===== src/rtl/muldiv_unit.sv =====
// Iterative RV32M-style multiply/divide engine: shift-add multiply and restoring
// divide, BITS_PER_CYCLE bits retired per iteration, sign fix-up on the last step.
module muldiv_unit #(
    parameter int WIDTH          = 32,
    parameter int BITS_PER_CYCLE = 1
) (
    input  logic             clk,
    input  logic             rst,
    input  logic             start,
    input  logic [2:0]       op,
    input  logic [WIDTH-1:0] a,
    input  logic [WIDTH-1:0] b,
    input  logic             flush,
    output logic             busy,
    output logic             done,
    output logic [WIDTH-1:0] result
);
    localparam int ITER = WIDTH / BITS_PER_CYCLE;
    localparam int CW   = (ITER > 1) ? $clog2(ITER) : 1;

    typedef enum logic [1:0] {IDLE, CALC, DONE} state_t;
    state_t state, state_nx;

    logic [CW-1:0]      count;
    logic [2:0]         op_q;
    logic               neg_q, neg_r;
    logic [2*WIDTH-1:0] acc, mcand, acc_nx, prod_f;
    logic [WIDTH-1:0]   mplier, rem, quo, divisor;
    logic [WIDTH-1:0]   rem_nx, quo_nx, quo_f, rem_f, res_fin;
    logic [WIDTH:0]     trial;

    // operand decode at the accepting edge
    logic             a_sgn, b_sgn, neg_a, neg_b, div_zero, div_ovf, special, accept, last;
    logic [WIDTH-1:0] mag_a, mag_b, special_res;

    assign a_sgn    = (op == 3'b001) || (op == 3'b010) || (op == 3'b100) || (op == 3'b110);
    assign b_sgn    = (op == 3'b001) || (op == 3'b100) || (op == 3'b110);
    assign neg_a    = a_sgn & a[WIDTH-1];
    assign neg_b    = b_sgn & b[WIDTH-1];
    assign mag_a    = neg_a ? -a : a;
    assign mag_b    = neg_b ? -b : b;
    assign div_zero = op[2] && (b == '0);
    assign div_ovf  = op[2] && !op[0] && (a == {1'b1, {(WIDTH-1){1'b0}}}) && (&b);
    assign special  = div_zero | div_ovf;
    assign special_res = div_zero ? (op[1] ? a : '1) : (op[1] ? '0 : a);
    assign accept   = start && !flush && (state != CALC);
    assign last     = (count == CW'(ITER-1));
    assign busy     = (state == CALC);
    assign done     = (state == DONE);

    // one iteration of both datapaths; op_q picks which one matters at the end
    always_comb begin
        acc_nx = acc;
        for (int i = 0; i < BITS_PER_CYCLE; i++)
            if (mplier[i]) acc_nx = acc_nx + (mcand << i);
        rem_nx = rem;
        quo_nx = quo;
        trial  = '0;
        for (int i = 0; i < BITS_PER_CYCLE; i++) begin
            trial  = {rem_nx, quo_nx[WIDTH-1]};
            quo_nx = {quo_nx[WIDTH-2:0], 1'b0};
            if (trial >= {1'b0, divisor}) begin
                trial     = trial - {1'b0, divisor};
                quo_nx[0] = 1'b1;
            end
            rem_nx = trial[WIDTH-1:0];
        end
        prod_f = neg_q ? -acc_nx : acc_nx;
        quo_f  = neg_q ? -quo_nx : quo_nx;
        rem_f  = neg_r ? -rem_nx : rem_nx;
        case (op_q)
            3'b000:                 res_fin = prod_f[WIDTH-1:0];
            3'b001, 3'b010, 3'b011: res_fin = prod_f[2*WIDTH-1:WIDTH];
            3'b100, 3'b101:         res_fin = quo_f;
            default:                res_fin = rem_f;
        endcase
    end

    always_ff @(posedge clk) begin
        if (rst) state <= IDLE;
        else     state <= state_nx;
    end

    always_comb begin
        state_nx = state;
        case (state)
            IDLE, DONE: state_nx = accept ? (special ? DONE : CALC) : IDLE;
            CALC:       state_nx = last ? DONE : CALC;
            default:    state_nx = IDLE;
        endcase
        if (flush) state_nx = IDLE;
    end

    always_ff @(posedge clk) begin
        if (rst) begin
            count   <= '0;
            op_q    <= '0;
            neg_q   <= 1'b0;
            neg_r   <= 1'b0;
            acc     <= '0;
            mcand   <= '0;
            mplier  <= '0;
            rem     <= '0;
            quo     <= '0;
            divisor <= '0;
            result  <= '0;
        end else if (accept) begin
            count   <= '0;
            op_q    <= op;
            neg_q   <= neg_a ^ neg_b;
            neg_r   <= neg_a;
            acc     <= '0;
            mcand   <= {{WIDTH{1'b0}}, mag_a};
            mplier  <= mag_b;
            rem     <= '0;
            quo     <= mag_a;
            divisor <= mag_b;
            if (special) result <= special_res;
        end else if (state == CALC && !flush) begin
            count  <= count + 1'b1;
            acc    <= acc_nx;
            mcand  <= mcand << BITS_PER_CYCLE;
            mplier <= mplier >> BITS_PER_CYCLE;
            rem    <= rem_nx;
            quo    <= quo_nx;
            if (last) result <= res_fin;
        end
    end
endmodule

===== config.mk =====
export PLATFORM = ihp-sg13g2
export DESIGN_NAME = muldiv_unit
export DESIGN_NICKNAME = d
export VERILOG_FILES = /design/src/rtl/muldiv_unit.sv
export SDC_FILE = /design/constraint.sdc
export NUM_CORES = 1
export LEC_CHECK = 0
export BUFFER_PORTS_ARGS = -buffer_cell sg13g2_buf_4
export CELL_PAD_IN_SITES_DETAIL_PLACEMENT = 1
export CELL_PAD_IN_SITES_GLOBAL_PLACEMENT = 1
export CORE_ASPECT_RATIO = 0.5
export CORE_MARGIN = 22
export CORE_UTILIZATION = 45
export CTS_BUF_LIST = sg13g2_buf_4 sg13g2_buf_8
export DETAILED_ROUTE_END_ITERATION = 10
export GPL_TIMING_DRIVEN = 0
export PLACE_DENSITY_LB_ADDON = 0.15
export SLEW_MARGIN = 0
export SYNTH_ARGS = -nofsm -noshare
export SYNTH_HDL_FRONTEND = slang
export SYNTH_SLANG_ARGS = --single-unit
export TNS_END_PERCENT = 10

===== constraint.sdc =====
create_clock -name clk -period 3.4 [get_ports clk]
set_input_delay 0.51 -clock clk [delete_from_list [all_inputs] [get_ports clk]]
set_output_delay 0.51 -clock clk [all_outputs]
set_load 0.1 [all_outputs]

==> impl_table.tex, run 1 <==
\begin{tabular}{lr}
\hline
Metric & Value \\
\hline
\multicolumn{2}{l}{\textbf{Run status}} \\
Failing checks & negative setup slack \\
Run status & finished with violations \\
\multicolumn{2}{l}{\textbf{CTS}} \\
Root Driver & buf\_8 \\
Total number of H-tree levels & 3 \\
Number of CTS-inserted buffers & 47 \\
Number of hold-repair buffers added at the cts stage & 0 \\
Buffers from clock root to sink, at most & 3 \\
Clock transition at path regs & 40 ps \\
Source-to-sink clock delay at the later pin of the worst-skew pair & 340 ps \\
Clk sink count & 300 \\
Clock tree from TritonCTS & built \\
\multicolumn{2}{l}{\textbf{Power and ir drop}} \\
Overall Power & 9.08 mW \\
Total power density per cell area & 147 nW/um2 \\
Peak supply drop & around 9300 uV \\
Reported leakage power & 3040 nW \\
\multicolumn{2}{l}{\textbf{Cells and area}} \\
Area growth from synthesis to layout & 17.4\% \\
Share of post-route cells with drive strength above 1 & 0.0896 \\
Final-layout fill cell count & 8746 \\
Antenna diode count & 0 \\
Number of standard cells in the layout, taps in and fillers out & approximately 5200 \\
Area used by multi-input combinational logic & 32700 um2 \\
Area taken by flip-flops and latches & 14700 um2 \\
Nets & about 5300 \\
Final Util & 0.538 \\
\multicolumn{2}{l}{\textbf{Timing}} \\
Worst Clk Skew & 24.0 ps \\
Final critical path time including I/O delays and setup & approximately 4300 ps \\
Final worst-path cycle share & 1.28 \\
Pins over their fanout limit & 0 \\
Final number of setup-violating endpoints & 47 \\
Post-Route Hold Slack & 303 ps \\
RSZ-0062 raised after global routing & yes \\
Max-slew headroom at the worst pin & 0.779 \\
Final setup margin & -947 ps \\
Slew at the pin with the worst max-slew slack & between 500 and 600 ps \\
Final total negative setup slack & -22160 ps \\
Final hold violation count & 0 \\
Max Fclk & around 230 MHz \\
Number of max-slew violations in the final report & 0 \\
\multicolumn{2}{l}{\textbf{Floorplanning}} \\
Well tap count & 0 \\
Placeable core region & around 120000 um2 \\
Initial Util & 0.458 \\
Die Outline Area & roughly 150000 um2 \\
Die width & 528 um \\
Row Count & 63 \\
Ports placed on the boundary & $\sim$110 \\
Vert. Die Dim & around 290 um \\
\multicolumn{2}{l}{\textbf{Route}} \\
Drt via density & 6.48 \\
Detailed-route via count & 33825 \\
DRC marker count from the first detailed-route iteration & 2463 \\
Average wire length per cell after detail routing & 36.3 um \\
Pre-antenna DRT Iters & 7 \\
Antenna-violating nets left & 0 \\
Routed WL & 190 mm \\
Number of remaining DRC errors & 0 \\
\multicolumn{2}{l}{\textbf{Place}} \\
Routability congestion estimate from global placement & 0.569 \\
\# placed instances & roughly 5000 \\
Port bufs & 58 \\
Hpwl dp & 152 mm \\
\multicolumn{2}{l}{\textbf{Synth}} \\
Number of register bits inferred by synthesis & 300 \\
Ys flop type & dfrbpq\_1 \\
Average instance area after synthesis & 12.2 um2 \\
Yosys Warn Count & 1 \\
Cell taking the most area after synthesis & dfrbpq\_1 \\
Share of synthesized area occupied by flip-flops and latches & 0.279 \\
Netlist cell types & 36 \\
Number of instances in the synthesized netlist & 4320 \\
Yosys top cell area share & 0.279 \\
Netlist area before placement & roughly 53000 um2 \\
Ranking of synthesized cells by area & dfrbpq\_1 (28\%), xnor2\_1 (8.4\%), a21oi\_1 (7.1\%) \\
\multicolumn{2}{l}{\textbf{Worst setup path}} \\
Nature of the critical path startpoint & register \\
Arrival time reported for the critical path endpoint & 4550 ps \\
Worst setup EP type & register \\
Most used cell, CP & buf\_1 \\
Kind of critical path & reg -> reg \\
Required time of the worst setup path & 3600 ps \\
Critical-path maximum fanout & 6 \\
Slowest cell on crit path & xor2\_1 \\
Peak per-stage delay on the critical path & 260 ps \\
\multicolumn{2}{l}{\textbf{Min path}} \\
Worst hold path class & reg -> reg \\
\multicolumn{2}{l}{\textbf{Global routing}} \\
Aggregate global-route resource usage & 0.158 \\
Total congestion overflow & 0 \\
Peak-usage layer in the global routing report & Metal2 \\
Maximum number of pins on one net before global-route repair & 9 \\
Global Route Metal4 Usage & 0.00882 \\
Number of global-route vias before repair & 33376 \\
Global-route track usage on Metal3 & 0.276 \\
Number of antenna violations at the first check in global routing & 0 \\
First-pass GRT wire length & 270 mm \\
Global routing usage on Metal2 & 0.341 \\
\multicolumn{2}{l}{\textbf{Flow run}} \\
Number of maximum-capacitance violations & 0 \\
\hline
\end{tabular}
-- cell usage in the layout, fill, tap and decap left out, types with 19 or more instances in the layout --
master      n
and2_1     78
a21oi_1   394
nor2_1    503
a21oi_2    19
or3_1      28
buf_4     110
inv_1     150
nand2b_1   79
nand3b_1   30
nand3_1   123
a22oi_1    56
a21o_1     69
nand2_1   478
and3_1     22
nor4_2     20
buf_1     848
nor2b_1    57
or2_1      49
nor3_1    149
tiehi     300
xnor2_1   307
and4_1     20
or4_1      23
buf_2     145
dfrbpq_1  291
mux2_1     22
nor4_1     28
o21ai_1   354
nand4_1    59
xor2_1    108
nor3_2     20
a221oi_1  130
buf_8      98
-- power by group --
part / internal, mW / switching (mW)
sequential: 4.90 / 0.0334
clock: 1.07 / 1.09
combinational: 0.698 / 1.29
total: 6.66 / 2.42
-- path summary, 6_finish.rpt --
path,from,end,slack [ps],cells past startpoint
setup / recovery,acc[1],result[0],-950,37
hold / removal,result[9],result[9],300,2
setup reg to reg,acc[1],result[0],-950,37
hold reg to reg,result[9],result[9],300,2
-- registers in the layout, summed over array words and instances (netlist names) --
name	count
neg_q	1
op_q	3
quo	32
divisor	32
mcand	64
rem	32
acc	64
result	32
count	5
neg_r	1
state	2
mplier	32
-- synth_stat cells (all sizes together) (23+ instances only) --
cell type,instances
a21o,73
a21oi,413
a221oi,130
a22oi,56
and2,79
and3,26
and4,24
buf,603
dfrbpq,300
inv,149
mux2,23
nand2,488
nand2b,79
nand3,123
nand3b,30
nand4,59
nor2,515
nor2b,61
nor3,169
nor4,48
o21ai,354
or2,50
or3,29
or4,23
xnor2,307
xor2,108
-- layer usage --
| metal | share of wire | wire (um) |
|---|---|---|
| Metal2 | 0.44 | 84000 |
| Metal3 | 0.48 | 90500 |
| Metal4 | 0.056 | 10500 |
| Metal5 | 0.025 | 4680 |
-- stage by stage --
| step | cell area, um2 | setup slack (ps) |
|---|---|---|
| finish | 61900 | -947 |
| global route | 61900 | -1060 |
| global placement | 55900 | -1340 |
| CTS | 61700 | -559 |
| detailed placement | 57600 | -3010 |
| floorplan | 55000 | -50.4 |
-- critical path, delay by kind of cell (launching register included) --
kind                   cells  cell delay, ps
AO/OA/AOI/OAI              8            1010
XOR/XNOR                   1             260
buffers and inverters     21            1910
flip-flops                 1             200
multiplexers               1             130
AND/OR/NAND/NOR            6             680
-- logic make-up (layout without fill, tap and decap cells) --
logic type	Yosys count	in the layout	synth area share
xor gates and xnor gates	415	415	0.114
muxes	23	23	0.00791
other	1	300	0.000138
DFF	300	300	0.279
buffers and inverters	752	1356	0.110
and+or+nand+nor	1803	1803	0.292
AOI/OAI and AO/OA	1026	1026	0.197
-- what timing repair did --
item / CTS / global route
pin swaps: 159 / 56
endpoints found under the setup margin: 101 / 55
resized for setup: 264 / 30
gates cloned: 0 / 0
setup buffers: 275 / 57
-- final cells by class --
cell class | instances | share of cell area
multi-input combinational | 3267 | 0.528
sequential | 300 | 0.238
timing repair buffer | 593 | 0.0897
buffer | 562 | 0.0775
tie | 300 | 0.0352
clock buffer | 49 | 0.0187
inverter | 149 | 0.0131
clock inverter | 3 | 0.000293
No activity file was read; power rests on OpenSTA's default activity.
==> inputs of run 2 (changes only) <==
--- a/config.mk
+++ b/config.mk
@@ -8,13 +8,13 @@
 export BUFFER_PORTS_ARGS = -buffer_cell sg13g2_buf_4
 export CELL_PAD_IN_SITES_DETAIL_PLACEMENT = 1
 export CELL_PAD_IN_SITES_GLOBAL_PLACEMENT = 1
-export CORE_ASPECT_RATIO = 0.5
+export CORE_ASPECT_RATIO = 1.1
 export CORE_MARGIN = 22
 export CORE_UTILIZATION = 45
 export CTS_BUF_LIST = sg13g2_buf_4 sg13g2_buf_8
 export DETAILED_ROUTE_END_ITERATION = 10
 export GPL_TIMING_DRIVEN = 0
-export PLACE_DENSITY_LB_ADDON = 0.15
+export PLACE_DENSITY = 0.9
 export SLEW_MARGIN = 0
 export SYNTH_ARGS = -nofsm -noshare
 export SYNTH_HDL_FRONTEND = slang
==> impl_table.tex, run 2 (synthesis gave the netlist of run 1 again) <==
\begin{tabular}{lr}
\hline
Metric & Value \\
\hline
\multicolumn{2}{l}{\textbf{Power and ir drop}} \\
Peak supply drop & about 4400 uV \\
Switching share of power & 0.262 \\
Logic pwr share & 0.214 \\
Reported leakage power & 3070 nW \\
Total power density per cell area & 147 nW/um2 \\
Internal power contribution & 6.66 mW \\
Overall Power & around 9.0 mW \\
Switching power total & roughly 2.4 mW \\
Power share of the clock group & 0.240 \\
Sequential power share & 0.547 \\
\multicolumn{2}{l}{\textbf{Route}} \\
Drt via density & 6.84 \\
Wire length on Metal2 & 85.0 mm \\
Average wire length per cell after detail routing & around 37 um \\
Pre-antenna DRT Iters & 5 \\
DRC marker count from the first detailed-route iteration & 3402 \\
Metal3 WL post-DR & 79.0 mm \\
Top layer used by detailed routing & Metal5 \\
Routed WL & 190 mm \\
Antenna-violating nets left & 0 \\
Number of remaining DRC errors & 0 \\
Detailed-route via count & between 30000 and 40000 \\
Total length of routed Metal4 wires & 23.6 mm \\
\multicolumn{2}{l}{\textbf{CTS}} \\
Clk sink count & 300 \\
Number of CTS-inserted buffers & 48 \\
Clock tree from TritonCTS & built \\
Total number of H-tree levels & 3 \\
Buffers from clock root to sink, at most & 3 \\
Root Driver & buf\_8 \\
Clock transition at path regs & 40 ps \\
Source-to-sink clock delay at the later pin of the worst-skew pair & 340 ps \\
\multicolumn{2}{l}{\textbf{Timing}} \\
Max Fclk & between 200 and 250 MHz \\
Final worst-path cycle share & 1.22 \\
Worst Clk Skew & 25.4 ps \\
Pins over their fanout limit & 0 \\
Final critical path time including I/O delays and setup & 4140 ps \\
Number of max-slew violations in the final report & 0 \\
RSZ-0062 raised after global routing & yes \\
Final hold violation count & 0 \\
Slew at the pin with the worst max-slew slack & $\sim$570 ps \\
Max-slew headroom at the worst pin & 0.772 \\
Final number of setup-violating endpoints & 36 \\
Post-Route Hold Slack & 301 ps \\
Final setup margin & -735 ps \\
\multicolumn{2}{l}{\textbf{Cells and area}} \\
Nets & 5229 \\
Final-layout fill cell count & a little under 9000 \\
Antenna diode count & 0 \\
Most frequent standard cell in the layout excluding fill and tap cells & buf\_1 \\
Share of post-route cells with drive strength above 1 & 0.0910 \\
Area growth from synthesis to layout & 16.7\% \\
Final Util & 0.531 \\
Commonest non-fill, non-tap cells in the layout & buf\_1 (792), nor2\_1 (501), nand2\_1 (473), a21oi\_1 (394), o21ai\_1 (354) \\
Registers with the most flip-flops & acc (64), mcand (64) \\
\multicolumn{2}{l}{\textbf{Worst setup path}} \\
R2R setup slack & -740 ps \\
Kind of cell adding the most delay to the critical path & simple AND/OR/NAND/NOR gates \\
Kind of critical path & reg -> reg \\
Nature of the critical path startpoint & register \\
Worst setup EP type & register \\
Peak per-stage delay on the critical path & 250 ps \\
Required time of the worst setup path & 3610 ps \\
Slowest cell on crit path & or3\_1 \\
Critical-path maximum fanout & 8 \\
Arrival time reported for the critical path endpoint & 4340 ps \\
Number of buffers and inverters on the critical path & 9 \\
\multicolumn{2}{l}{\textbf{Place}} \\
Pre-CTS worst setup slack & -2610 ps \\
Hpwl dp & 147 mm \\
Port bufs & 58 \\
Routability congestion estimate from global placement & 0.569 \\
\multicolumn{2}{l}{\textbf{Floorplanning}} \\
Vert. Die Dim & approximately 400 um \\
Die width & 371 um \\
Ports placed on the boundary & 105 \\
Well tap count & 0 \\
Placeable core region & between 100000 and 150000 um2 \\
Die Outline Area & around 150000 um2 \\
Row Count & 94 \\
Initial Util & 0.455 \\
\multicolumn{2}{l}{\textbf{Run status}} \\
Failing checks & negative setup slack \\
Run status & finished with violations \\
\multicolumn{2}{l}{\textbf{Global routing}} \\
Number of antenna violations at the first check in global routing & 0 \\
Aggregate global-route resource usage & 0.160 \\
First-pass GRT wire length & 270 mm \\
Maximum number of pins on one net before global-route repair & 9 \\
Number of global-route vias before repair & 33247 \\
Total congestion overflow & 0 \\
\multicolumn{2}{l}{\textbf{Flow run}} \\
Number of maximum-capacitance violations & 0 \\
\multicolumn{2}{l}{\textbf{Min path}} \\
Worst hold path class & reg -> reg \\
\hline
\end{tabular}
run 2: layout make-up:
class	count	area (um2)	share of cell area
Sequential cell	300	14700	0.239
Timing Repair Buffer	525	5150	0.0836
Inverter	149	811	0.0132
Buffer	567	4790	0.0778
Multi-Input combinational cell	3267	32700	0.532
Tie cell	300	2180	0.0353
Clock buffer	49	1160	0.0188
Clock inverter	6	47.2	0.000766
run 2: path summary, 6_finish.rpt:
path	startpoint	end	cells after the start
worst max-delay path	mcand[4]	result[31]	28
worst max register to register	mcand[4]	result[31]	28
worst min register to register	result[6]	result[6]	2
worst min-delay path	result[6]	result[6]	2
run 2: worst register-to-register path: cells and delay by family (launching register included):
kind | cells | stage delay, ps
buffers and inverters | 9 | 970
XOR/XNOR | 1 | 150
flip-flops | 1 | 240
AO/OA/AOI/OAI | 6 | 710
multiplexers | 1 | 140
AND/OR/NAND/NOR | 11 | 1830
run 2: power groups by stage:
stage / combinational [mW] / clock, mW / sequential [mW]
floorplan: 1.10 / 0 / 4.97
global placement: 1.53 / 0 / 4.97
detailed placement: 1.67 / 0 / 4.97
CTS: 1.78 / 2.13 / 4.93
global route: 2.04 / 2.28 / 4.94
finish: 1.93 / 2.16 / 4.93
run 2: through the flow:
| step | TNS (ps) | std cells | area [um2] |
|---|---|---|---|
| 2_1_floorplan | -98.9 | 4619 | 55000 |
| 3_3_place_gp | -39670 | 4677 | 55900 |
| 3_5_place_dp | -118510 | 4924 | 57600 |
| 4_1_cts | -9630 | 5145 | 61100 |
| 5_1_grt | -24120 | 5163 | 61600 |
| 6_report | -17070 | 5163 | 61600 |
run 2: layer usage:
metal | up-vias | global-route usage
Metal5 | - | 0.00359
Metal3 | 2431 | 0.240
Metal4 | 157 | 0.0343
Metal2 | 16635 | 0.382
Metal1 | 16083 | -
run 2: what timing repair did:
item,CTS,global route
setup buffers,194,60
pin swaps,122,75
hold buffers,0,0
resized for setup,227,78
cloned,0,0
setup endpoints to repair,88,54
